File: src/rtl/uart_pkg.sv
// Shared types for the UART receive path: parity mode and frame-check state.
package uart_pkg;

  // Encoding matches the par_typ input field.
  typedef enum logic [1:0] {
    ParEven  = 2'd0,
    ParOdd   = 2'd1,
    ParMark  = 2'd2,
    ParSpace = 2'd3
  } par_mode_t;

  typedef enum logic [2:0] {
    StIdle,
    StData,
    StParity,
    StStop1,
    StStop2
  } rx_state_t;

endpackage

File: src/rtl/par_calc.sv
// Running XOR over received data bits plus selection of the expected parity bit.
module par_calc
  import uart_pkg::*;
(
  input  logic      clk,
  input  logic      rst_n,
  input  logic      clear_i,
  input  logic      bit_en_i,
  input  logic      bit_i,
  input  par_mode_t mode_i,
  output logic      exp_bit_o
);

  logic xor_q, xor_d;

  // Next running parity: clear at frame start, accumulate each accepted data bit.
  always_comb begin
    xor_d = xor_q;
    if (clear_i) begin
      xor_d = 1'b0;
    end else if (bit_en_i) begin
      xor_d = xor_q ^ bit_i;
    end
  end

  // Running parity register.
  always_ff @(posedge clk or negedge rst_n) begin
    if (!rst_n) begin
      xor_q <= 1'b0;
    end else begin
      xor_q <= xor_d;
    end
  end

  // Expected parity bit for the selected mode.
  always_comb begin
    exp_bit_o = 1'b0;
    unique case (mode_i)
      ParEven:  exp_bit_o = xor_q;
      ParOdd:   exp_bit_o = ~xor_q;
      ParMark:  exp_bit_o = 1'b1;
      ParSpace: exp_bit_o = 1'b0;
      default:  exp_bit_o = 1'b0;
    endcase
  end

endmodule

File: src/rtl/uart_rx_frame_check.sv
// UART receive frame assembler: collects data bits, checks parity and stop bits,
// and pulses data_valid once per completed frame.
module uart_rx_frame_check
  import uart_pkg::*;
#(
  parameter int unsigned DATA_WIDTH = 8
) (
  input  logic                  clk,
  input  logic                  rst_n,
  input  logic                  start_det,
  input  logic                  bit_valid,
  input  logic                  sampled_bit,
  input  logic                  par_en,
  input  logic [1:0]            par_typ,
  input  logic                  stop2,
  output logic [DATA_WIDTH-1:0] data_out,
  output logic                  data_valid,
  output logic                  par_err,
  output logic                  stop_err,
  output logic                  busy
);

  localparam int unsigned CntW = $clog2(DATA_WIDTH + 1);
  // Counter value seen on the bit_valid that completes the data field.
  localparam logic [CntW-1:0] LastCnt = CntW'(DATA_WIDTH - 1);

  rx_state_t             state_q, state_d;
  logic [CntW-1:0]       cnt_q, cnt_d;
  logic [DATA_WIDTH-1:0] shift_q, shift_d;
  logic                  par_err_q, par_err_d;
  logic                  stop_err_q, stop_err_d;
  logic                  valid_q, valid_d;
  logic                  par_en_q, par_en_d;
  par_mode_t             par_typ_q, par_typ_d;
  logic                  stop2_q, stop2_d;

  logic par_clear;
  logic par_shift;
  logic par_exp;

  par_calc u_par_calc (
    .clk       (clk),
    .rst_n     (rst_n),
    .clear_i   (par_clear),
    .bit_en_i  (par_shift),
    .bit_i     (sampled_bit),
    .mode_i    (par_typ_q),
    .exp_bit_o (par_exp)
  );

  // Frame FSM next-state, data path updates and completion pulse.
  always_comb begin
    state_d    = state_q;
    cnt_d      = cnt_q;
    shift_d    = shift_q;
    par_err_d  = par_err_q;
    stop_err_d = stop_err_q;
    valid_d    = 1'b0;
    par_en_d   = par_en_q;
    par_typ_d  = par_typ_q;
    stop2_d    = stop2_q;
    par_clear  = 1'b0;
    par_shift  = 1'b0;

    case (state_q)
      StIdle: begin
        if (start_det) begin
          par_en_d   = par_en;
          par_typ_d  = par_mode_t'(par_typ);
          stop2_d    = stop2;
          cnt_d      = '0;
          par_err_d  = 1'b0;
          stop_err_d = 1'b0;
          par_clear  = 1'b1;
          state_d    = StData;
        end
      end
      StData: begin
        if (bit_valid) begin
          // LSB arrives first, so shifting in at the MSB leaves it at bit 0.
          shift_d   = {sampled_bit, shift_q[DATA_WIDTH-1:1]};
          par_shift = 1'b1;
          cnt_d     = cnt_q + CntW'(1);
          if (cnt_q == LastCnt) begin
            state_d = par_en_q ? StParity : StStop1;
          end
        end
      end
      StParity: begin
        if (bit_valid) begin
          par_err_d = (sampled_bit != par_exp);
          state_d   = StStop1;
        end
      end
      StStop1: begin
        if (bit_valid) begin
          if (!sampled_bit) begin
            stop_err_d = 1'b1;
          end
          if (stop2_q) begin
            state_d = StStop2;
          end else begin
            state_d = StIdle;
            valid_d = 1'b1;
          end
        end
      end
      StStop2: begin
        if (bit_valid) begin
          if (!sampled_bit) begin
            stop_err_d = 1'b1;
          end
          state_d = StIdle;
          valid_d = 1'b1;
        end
      end
      default: state_d = StIdle;
    endcase
  end

  // State and data registers.
  always_ff @(posedge clk or negedge rst_n) begin
    if (!rst_n) begin
      state_q    <= StIdle;
      cnt_q      <= '0;
      shift_q    <= '0;
      par_err_q  <= 1'b0;
      stop_err_q <= 1'b0;
      valid_q    <= 1'b0;
      par_en_q   <= 1'b0;
      par_typ_q  <= ParEven;
      stop2_q    <= 1'b0;
    end else begin
      state_q    <= state_d;
      cnt_q      <= cnt_d;
      shift_q    <= shift_d;
      par_err_q  <= par_err_d;
      stop_err_q <= stop_err_d;
      valid_q    <= valid_d;
      par_en_q   <= par_en_d;
      par_typ_q  <= par_typ_d;
      stop2_q    <= stop2_d;
    end
  end

  // The shift register only moves after an accepted start, so it doubles as the
  // held output word.
  always_comb begin
    data_out   = shift_q;
    data_valid = valid_q;
    par_err    = par_err_q;
    stop_err   = stop_err_q;
    busy       = (state_q != StIdle);
  end

endmodule

File: config.mk
export PLATFORM = asap7
export DESIGN_NAME = uart_rx_frame_check
export DESIGN_NICKNAME = d
export VERILOG_FILES = /design/src/rtl/uart_pkg.sv /design/src/rtl/par_calc.sv /design/src/rtl/uart_rx_frame_check.sv
export SDC_FILE = /design/constraint.sdc
export NUM_CORES = 1
export LEC_CHECK = 0
export ABC_AREA = 1
export BUFFER_PORTS_ARGS = -buffer_cell BUFx2_ASAP7_75t_R
export CORE_ASPECT_RATIO = 2
export CORE_MARGIN = 1
export CORE_UTILIZATION = 48
export CORNER = BC
export CTS_CLUSTER_DIAMETER = 8
export DETAILED_ROUTE_END_ITERATION = 6
export PLACE_DENSITY_LB_ADDON = 0.15
export SLEW_MARGIN = 20
export SYNTH_ARGS = -nofsm -noshare
export SYNTH_HDL_FRONTEND = slang
export SYNTH_SLANG_ARGS = --single-unit
File: constraint.sdc
# times in ps, capacitances in fF
create_clock -name clk -period 400 [get_ports clk]
set_clock_uncertainty 10 [all_clocks]
set_input_delay 20 -clock clk [delete_from_list [all_inputs] [get_ports clk]]
set_output_delay 20 -clock clk [all_outputs]
set_load 2 [all_outputs]
==> summary.md, run 1 <==
| Metric | Value |
|---|---|
| DRT iter0 DRCs | `39` |
| Fillcell total | `around 250` |
| I/O pin cnt | `21` |
| Post-synth top area share | `between 40% and 50%` |
| TritonCTS clock tree | `built` |
| GRT Util Overall | `6.45%` |
| Origin of the critical flop-to-flop path | `state_q[2]` |
| Crit path time final | `about 220 ps` |
| First drt pass iteration count | `2` |
| Critical Path RT | `370 ps` |
| YS warnings | `1` |
| Seq/Total Area, Yosys | `about 41%` |
| M4 wire len | `roughly 22 µm` |
| RSZ-0062 raised after global routing | `no` |
| R2r endpoint | `par_typ_q[0]` |
| Clock root cell | `BUFx2` |
| Clock buffer depth | `2` |
| CP Capture Type | `output port` |
| Site Rows | `34` |
| Routed vias | `between 1000 and 1500` |
| Largest net degree at the start of global routing | `24` |
| Synth area leaders | `DFFASRHQNx1, NOR2x1, AO21x1` |
| Final hold violations | `0` |
| Setup Total Neg Slack | `0 ps` |
| Synthesized netlist cell count | `about 140` |
| Final net count | `roughly 210` |
| Static Leak | `between 10 and 15 nW` |
| Crit Path Category | `flop to output port` |
| Most common cell after layout, fill and taps aside | `BUFx2` |
| Peak VDD IR | `around 5.6 mV` |
| Maximum fanout along the worst path | `7` |
| Critical path arrival | `~190 ps` |
| Number of inserted diodes | `0` |
| Buffers on Ports | `20` |
| Number of global-route vias before repair | `1419` |
| Distinct cells, synth | `28` |
| Wl on M2 | `around 110 µm` |
| Worst-margin pin slew | `~86 ps` |
| Initial core utilization | `around half` |
| Die Y | `around 11 µm` |
| Final setup viols | `0` |
| Status | `completed` |
| H-tree depth | `1` |
| Vias per inst | `approximately 5.1` |
| Fmax | `about 4500 MHz` |
| Commonest non-fill, non-tap cells in the layout | `BUFx2, DFFASRHQNx1, TIEHIx1` |
| Postcts setup bufs | `0` |
| Drc violations | `0` |
| Number of CTS-inserted buffers | `3` |
| Routed wl M3 | `~210 µm` |
| Slew headroom | `about 73%` |
| Routability Congestion | `roughly 0.52` |
| Wirelength per Cell | `between 1 and 1.5 µm` |
| Final slew viol count | `0` |
| Fin util | `60.5%` |
| Total power divided by cell area | `21500 nW/µm²` |
| CTS resizes | `0` |
| Insertion delay to the later sink of the worst-skew pair | `around 36 ps` |
| Critical path launch point type | `flop` |
| Antenna Nets Post-Route | `0` |
| GRT Residual Overflow | `0` |
| Die ar. | `75.9 µm²` |
| Layout area overhead | `22.6%` |
| Synth area leader | `DFFASRHQNx1` |
| Avg Synthesized Cell Area | `0.146 µm²` |
| Fraction of layout cells with a size suffix above 1 | `around 30%` |
| Final worst-path cycle share | `a little under three fifths` |
| FF-to-FF path depth | `6` |
| Synthesized flop and latch total | `23` |
| First-pass GRT wire length | `just over 600 µm` |
| Chip Width | `approximately 6.7 µm` |
| Dpl hpwl | `approximately 290 µm` |
| Mapped cell area | `21.0 µm²` |
| Total power | `0.553 mW` |
| Clock slew at reported path FFs | `29 ps` |
| Core area | `between 40 and 50 µm²` |
| Clock sink count | `23` |
| Post-Route WL | `approximately 360 µm` |
| Flop-to-flop setup slack | `between 150 and 200 ps` |
| HP Class | `input pin to asynchronous set/reset pin` |
| Number of max-cap violations | `0` |
-- layout make-up --
type / instances / area, µm² / area share [%]
Tie cell: 23 / 1.01 / 3.90
Timing Repair Buffer: 34 / 2.48 / 9.61
Tap cell: 68 / 1.98 / 7.69
Clock buffer: 4 / 0.452 / 1.75
Inverter: 24 / 1.27 / 4.92
Multi-Input combinational cell: 90 / 9.89 / 38.3
Sequential cell: 23 / 8.72 / 33.8
-- report_power, final --
| part | switching [mW] | internal [mW] |
|---|---|---|
| combinational | 0.193 | 0.125 |
| clock | 0.0270 | 0.0272 |
| sequential | 0.0480 | 0.133 |
-- worst max path at each step --
stage	startpoint	endpoint	slack (ps)
2_1_floorplan	state_q[0]	u_par_calc.xor_q	225
3_3_place_gp	state_q[2]	cnt_q[0]	191
3_5_place_dp	state_q[2]	par_typ_q[0]	190
4_1_cts	state_q[2]	busy	176
5_1_grt	state_q[2]	busy	171
6_report	state_q[2]	busy	176
-- sequential cells by signal, indices dropped and copies added (netlist names) --
signal,flops
cnt_q,4
data_out,8
data_valid,1
par_en_q,1
par_err,1
par_typ_q,2
state_q,3
stop2_q,1
stop_err,1
u_par_calc.xor_q,1
-- cells in the mapped netlist, drive strengths merged --
library cell	count
AND3	3
AO21	16
AOI21	3
AOI22	2
BUF	6
DFFASRHQN	23
INV	24
NAND2	19
NAND3	7
NOR2	23
NOR3	2
OA21	2
OA211	1
OAI21	9
OAI22	1
OR2	1
TIEHI	1
XOR2	1
-- per-layer routing --
| layer | part of all wire, % | GRT usage [%] | up-vias |
|---|---|---|---|
| M1 | - | - | 535 |
| M6 | 0 | 0 | 0 |
| M2 | 30 | 10.9 | 759 |
| M3 | 59 | 15.8 | 57 |
| M7 | 0 | 0 | - |
| M4 | 6.2 | 1.60 | 15 |
| M5 | 4.5 | 2.38 | 0 |
-- cells by family (layout without fill, tap and decap cells) --
kind of cell	count (synthesis)	count (layout)	synth area share, %
other	1	23	0.208
DFF	23	23	41.4
xor gates and xnor gates	1	1	0.762
and+or+nand+nor	55	55	29.2
buffers and inverters	30	62	11.4
AOI/OAI and AO/OA	34	34	17.0
-- metrics by stage --
stage / hold WS [ps] / worst slack [ps] / instances / area (µm²)
after floorplan: -6.90 / 225 / 166 / 22.0
after CTS: 3.95 / 176 / 266 / 25.8
after global placement: 22.9 / 191 / 248 / 24.3
after detailed placement: 23.1 / 190 / 248 / 24.3
final: 0.0229 / 176 / 266 / 25.8
after global routing: 2.31 / 171 / 266 / 25.8
-- critical path: stages (launching register included) --
cell,delay [ps]
DFFASRHQNx1,79
NAND2x2,36
NOR2x2,17
INVx1,9
BUFx2,15
-- what timing repair did --
item | in CTS | in global routing
setup endpoints to repair | 0 | 0
hold buffers | 14 | 0
hold endpoints to repair | 30 | 0
Note: power is estimated with default switching activity, not from simulation.
==> run 2: changes to the inputs <==
- clock period: 400 -> 185 ps (I/O delays scaled with it)
==> run 2 against run 1 <==
Against the previous run: the flow now finishes with violations (negative hold slack); critical path depth is 4 higher; design area grew 8.5%; sequential share of layout area fell by 2.6 points; sequential power is 90% higher; power rose by 140%.
==> summary.md, run 2 (same netlist as run 1, synthesis figures left out) <==
| Metric | Value |
|---|---|
| Status | `complete, but fails checks (was completed)` |
| Violated checks | `negative hold slack` |
| Fraction of layout cells with a size suffix above 1 | `36.8% (was 29.8%)` |
| Final worst-path cycle share | `between 90 and 100%` |
| Setup Total Neg Slack | `0 ps (unchanged)` |
| Vias per inst | `4.87 (was 5.14)` |
| Critical path launch point type | `flop (unchanged)` |
| Clock sink count | `23 (unchanged)` |
| First drt pass iteration count | `2 (unchanged)` |
| Buffers on Ports | `20 (unchanged)` |
| Most common cell after layout, fill and taps aside | `BUFx2 (unchanged)` |
| Crit Path Category | `flop to flop (was flop to output port)` |
| Layout area overhead | `33.0% (was 22.6%)` |
| TritonCTS clock tree | `built (unchanged)` |
| Number of global-route vias before repair | `1462 (was 1419)` |
| GRT Util Overall | `6.44% (was 6.45%)` |
| CP max stage delay | `46 ps (was 79 ps)` |
| CP Cell Sequence | `BUFx6f > INVx8 > NAND2x2 > NOR2x2 > NAND2x2 > NOR2x1 > NAND2x1 > AND3x2 (was NAND2x2 > NOR2x2 > INVx1 > BUFx2)` |
| Clock buffer depth | `2 (unchanged)` |
| Peak VDD IR | `16.7 mV (was 5.63 mV)` |
| Routed wl M3 | `236 µm (was 210 µm)` |
| Post-Route WL | `384 µm (was 356 µm)` |
| Static Leak | `13.9 nW (was 11.7 nW)` |
| Number of inserted diodes | `0 (unchanged)` |
| Clock slew at reported path FFs | `31 ps (was 29 ps)` |
| Maximum fanout along the worst path | `5 (was 7)` |
| Dpl hpwl | `304 µm (was 286 µm)` |
| Final setup viols | `0 (unchanged)` |
| Critical path arrival | `197 ps (was 194 ps)` |
| Worst hold slack | `-0.297 ps (was 0.0229 ps)` |
| Wl on M2 | `114 µm (was 106 µm)` |
| Wirelength per Cell | `1.33 µm (was 1.34 µm)` |
| Hold path depth | `5` |
| CP Capture Type | `flop (was output port)` |
| I/O pin cnt | `21 (unchanged)` |
| Crit path time final | `between 150 and 200 ps` |
| Worst-margin pin slew | `75.7 ps (was 86.5 ps)` |
| M4 wire len | `23 µm (was 22 µm)` |
| First-pass GRT wire length | `612 µm (was 609 µm)` |
| Initial core utilization | `49.4% (unchanged)` |
| Antenna Nets Post-Route | `0 (unchanged)` |
| Routability Congestion | `0.531 (was 0.519)` |
| Fmax | `about 5500 MHz` |
| DRT iter0 DRCs | `9 (was 39)` |
| HP Class | `input pin to flop (was input pin to asynchronous set/reset pin)` |
| Final hold violations | `1 (was 0)` |
| Chip Width | `6.68 µm (unchanged)` |
| Final net count | `230 (was 208)` |
| Total power divided by cell area | `47500 nW/µm² (was 21500 nW/µm²)` |
| Commonest non-fill, non-tap cells in the layout | `BUFx2, DFFASRHQNx1, TIEHIx1 (unchanged)` |
| CP dominant cell by count | `NAND2x2` |
| Die Y | `11.4 µm (unchanged)` |
| CTS resizes | `0 (unchanged)` |
| Fillcell total | `241 (was 245)` |
| Die ar. | `75.9 µm² (unchanged)` |
| Number of flip-flops in the largest register | `8 (unchanged)` |
| Core area | `42.6 µm² (unchanged)` |
| Drc violations | `0 (unchanged)` |
| Final slew viol count | `0 (unchanged)` |
| Clock root cell | `BUFx2 (unchanged)` |
| Insertion delay to the later sink of the worst-skew pair | `36 ps (about the same)` |
| Area of the multi-input gates | `9.89 µm² (unchanged)` |
| Largest net degree at the start of global routing | `24 (unchanged)` |
| FF-to-FF path depth | `8 (was 6)` |
| Critical Path RT | `200 ps (was 370 ps)` |
| GRT Residual Overflow | `0 (unchanged)` |
| RSZ-0062 raised after global routing | `yes (was no)` |
| Routed vias | `1402 (was 1366)` |
| H-tree depth | `1 (unchanged)` |
| Worst path slowest cell | `DFFASRHQNx1 (unchanged)` |
| Register area | `8.72 µm² (unchanged)` |
| Number of max-cap violations | `0 (unchanged)` |
| Site Rows | `34 (unchanged)` |
| Slew headroom | `76.3% (was 73.0%)` |
| Number of CTS-inserted buffers | `3 (unchanged)` |
==> run 2: cell count changes in the layout (fill, tap and decap cells not counted) <==
cell / before / now
BUFx3: 0 / 10
BUFx2: 37 / 43
BUFx6f: 0 / 6
==> run 2: cell type report <==
cell class | count | area share, %
clock buffer | 4 | 1.62
multi-input combinational | 90 | 35.3
inverter | 24 | 4.53
sequential | 23 | 31.2
tie | 23 | 3.60
timing repair buffer | 56 | 16.7
tap | 68 | 7.09
==> run 2: metal layers <==
layer / global-route usage [%] / share of wire, % / vias up
M1: - / - / 578
M2: 10.4 / 30 / 767
M3: 16.4 / 61 / 44
M4: 2.34 / 6.0 / 13
M5: 1.33 / 2.6 / 0
M6: 0 / 0 / 0
M7: 0 / 0 / -
==> run 2: path summary, 6_finish.rpt <==
path	from	end	slack, ps
worst max-delay path	state_q[0]	u_par_calc.xor_q	3
worst min-delay path	sampled_bit	stop_err	-0.3
worst max register to register	state_q[0]	u_par_calc.xor_q	3
worst min register to register	cnt_q[1]	cnt_q[1]	29
max in group asynchronous	rst_n	u_par_calc.xor_q	144
min in group asynchronous	rst_n	state_q[1]	3
==> run 2: worst max-delay path: cells and delay by family (launching register included) <==
kind	cells	cell delay, ps
buffers and inverters	2	24
flip-flops	1	46
AND/OR/NAND/NOR	6	88
==> run 2: where the power goes <==
part | switching [mW] | internal (mW)
Combinational | 0.493 | 0.374
Clock | 0.0598 | 0.0589
Sequential | 0.0569 | 0.287
Total | 0.609 | 0.720
==> run 2: what timing repair did <==
action                                  CTS  global route
endpoints found under the setup margin    0             7
setup buffers                             0            10
hold endpoints to repair                 37             0
hold buffers                             20             0
==> run 2: per-stage QoR <==
step | total power, mW | utilization (%) | std cells | worst slack [ps] | cell area (µm²)
2_1_floorplan | 1.02 | - | 166 | 9.56 | 22.0
3_3_place_gp | 1.11 | 58.7 | 254 | 8.09 | 25.0
3_5_place_dp | 1.12 | 58.7 | 254 | 4.95 | 25.0
4_1_cts | 1.25 | 63.2 | 278 | 1.49 | 26.9
5_1_grt | 1.37 | 65.6 | 288 | -1.41 | 28.0
6_report | 1.33 | 65.6 | 288 | 3.41 | 28.0
==> run 3: changes to the inputs <==
- REMOVE_ABC_BUFFERS: unset -> 1
==> run 3 against run 2 <==
Against the previous run: the flow now finishes without violations; sequential power about the same; sequential cell count unchanged; global-route usage about the same; largest cell class unchanged; largest power group unchanged.
==> summary.md, run 3 (same netlist as run 1, synthesis figures left out) <==
| Metric | Value |
|---|---|
| GRT Residual Overflow | `0 (unchanged)` |
| Antenna Nets Post-Route | `0 (unchanged)` |
| Critical path launch point type | `flop (unchanged)` |
| Fraction of layout cells with a size suffix above 1 | `37.1% (was 36.8%)` |
| Peak VDD IR | `14.9 mV (was 16.7 mV)` |
| Clock slew at reported path FFs | `30 ps (was 31 ps)` |
| Clock root cell | `BUFx2 (unchanged)` |
| Crit path time final | `183 ps (was 182 ps)` |
| Site Rows | `34 (unchanged)` |
| Critical path arrival | `197 ps (about the same)` |
| CP Cell Sequence | `BUFx6f > INVx8 > NAND2x2 > NOR2x2 > NAND2x2 > NOR2x1 > NAND2x1 > AND3x2 (unchanged)` |
| Hold path start | `bit_valid (was sampled_bit)` |
| Layout area overhead | `33.1% (was 33.0%)` |
| Buffers on Ports | `20 (unchanged)` |
| CP Buf/Inv Count | `2 (unchanged)` |
| Drc violations | `0 (unchanged)` |
| Die Y | `11.4 µm (unchanged)` |
| H-tree depth | `1 (unchanged)` |
| Die ar. | `75.9 µm² (unchanged)` |
| Crit Path Category | `flop to flop (unchanged)` |
| I/O pin cnt | `21 (unchanged)` |
| Fin util | `65.7% (was 65.6%)` |
| Post-Route WL | `383 µm (was 384 µm)` |
| Total power | `1.33 mW (about the same)` |
| Number of max-cap violations | `0 (unchanged)` |
| Wirelength per Cell | `1.33 µm (about the same)` |
| Vias per inst | `4.91 (was 4.87)` |
| Worst path slowest cell | `DFFASRHQNx1 (unchanged)` |
| First drt pass iteration count | `3 (was 2)` |
| TritonCTS clock tree | `built (unchanged)` |
| Total power divided by cell area | `47400 nW/µm² (was 47500 nW/µm²)` |
| Commonest non-fill, non-tap cells in the layout | `BUFx2, DFFASRHQNx1, TIEHIx1 (unchanged)` |
| HP Class | `input pin to flop (unchanged)` |
| Chip Width | `6.68 µm (unchanged)` |
| CP max stage delay | `47 ps (was 46 ps)` |
| Critical Path Source | `state_q[0] (unchanged)` |
| Number of CTS-inserted buffers | `3 (unchanged)` |
| Maximum fanout along the worst path | `5 (unchanged)` |
| RSZ-0062 raised after global routing | `yes (unchanged)` |
| Final setup viols | `0 (unchanged)` |
| CP dominant cell by count | `NAND2x2 (unchanged)` |
| Largest net degree at the start of global routing | `24 (unchanged)` |
| Critical Path RT | `199 ps (was 200 ps)` |
| Number of flip-flops in the largest register | `8 (unchanged)` |
| Clock sink count | `23 (unchanged)` |
| Dpl cells | `252 (was 254)` |
| Dpl hpwl | `299 µm (was 304 µm)` |
| Fmax | `5450 MHz (was 5510 MHz)` |
| First-pass GRT wire length | `611 µm (was 612 µm)` |
| Setup Total Neg Slack | `0 ps (unchanged)` |
| Worst-margin pin slew | `73.8 ps (was 75.7 ps)` |
| GRT Util Overall | `6.48% (was 6.44%)` |
| Clock buffer depth | `2 (unchanged)` |
| Fin area | `28.0 µm² (about the same)` |
| DRT iter0 DRCs | `26 (was 9)` |
| Insertion delay to the later sink of the worst-skew pair | `36 ps (about the same)` |
| Routed vias | `1419 (was 1402)` |
| Placed inst area | `24.8 µm² (was 25.0 µm²)` |
| Final net count | `231 (was 230)` |
| Initial core utilization | `49.4% (unchanged)` |
| Routability Congestion | `0.505 (was 0.531)` |
| Most common cell after layout, fill and taps aside | `BUFx2 (unchanged)` |
| Status | `completed (was complete, but fails checks)` |
| Origin of the critical flop-to-flop path | `state_q[0] (unchanged)` |
| Final hold violations | `0 (was 1)` |
| CP top delay family | `simple AND/OR/NAND/NOR gates (unchanged)` |
| CP Capture Type | `flop (unchanged)` |
| Number of global-route vias before repair | `1397 (was 1462)` |
| Static Leak | `13.8 nW (was 13.9 nW)` |
| Number of inserted diodes | `0 (unchanged)` |
| Final worst-path cycle share | `99.1% (was 98.2%)` |
| Slew headroom | `76.9% (was 76.3%)` |
| Final slew viol count | `0 (unchanged)` |
| Post-route insts no fill | `289 (was 288)` |
| Core area | `42.6 µm² (unchanged)` |
## run 3: timing repair
action | 4_1_cts | 5_1_grt
hold buffers | 20 | 1
resized for setup | 0 | 1
endpoints found under the hold margin | 37 | 1
setup buffers | 0 | 12
endpoints found under the setup margin | 0 | 7
## run 3: layout make-up
type | instances | area, µm²
sequential | 23 | 8.72
inverter | 24 | 1.28
multi-input combinational | 90 | 9.89
timing repair buffer | 57 | 4.68
fill | 231 | 14.6
tap | 68 | 1.98
clock buffer | 4 | 0.452
tie | 23 | 1.01
## run 3: final timing paths
path	end	slack, ps	cells after the start
hold / removal	par_err	0.7	4
hold reg to reg	cnt_q[1]	29	1
setup reg to reg	u_par_calc.xor_q	2	8
max in group asynchronous	data_out[7]	144	4
min in group asynchronous	state_q[0]	3	4
setup / recovery	u_par_calc.xor_q	2	8
## run 3: routing by layer
metal / vias up / routed length, µm / track usage, %
M7: - / 0 / 0
M6: 0 / 0 / 0
M5: 0 / 9 / 2.05
M4: 11 / 22 / 1.49
M3: 48 / 237 / 16.6
M2: 780 / 114 / 10.4
M1: 580 / - / -
## run 3: report_power, final
group	internal [mW]	total, mW	switching [mW]
Combinational	0.372	0.866	0.494
Clock	0.0589	0.117	0.0583
Sequential	0.287	0.345	0.0577
Total	0.718	1.33	0.610
## run 3: per-stage QoR
step	setup WS, ps	hold slack (ps)
floorplan	-12.8	-17.7
global placement	7.85	12.0
detailed placement	5.21	12.0
CTS	1.17	0.318
global route	-2.24	0.548
finish	1.61	0.692
## run 3: worst register-to-register path: stages (launching register included)
cell         delay [ps]
DFFASRHQNx1          47
BUFx6f               19
INVx8                 8
NAND2x2              12
NOR2x2               14
NAND2x2              17
NOR2x1               15
NAND2x1               9
AND3x2               20
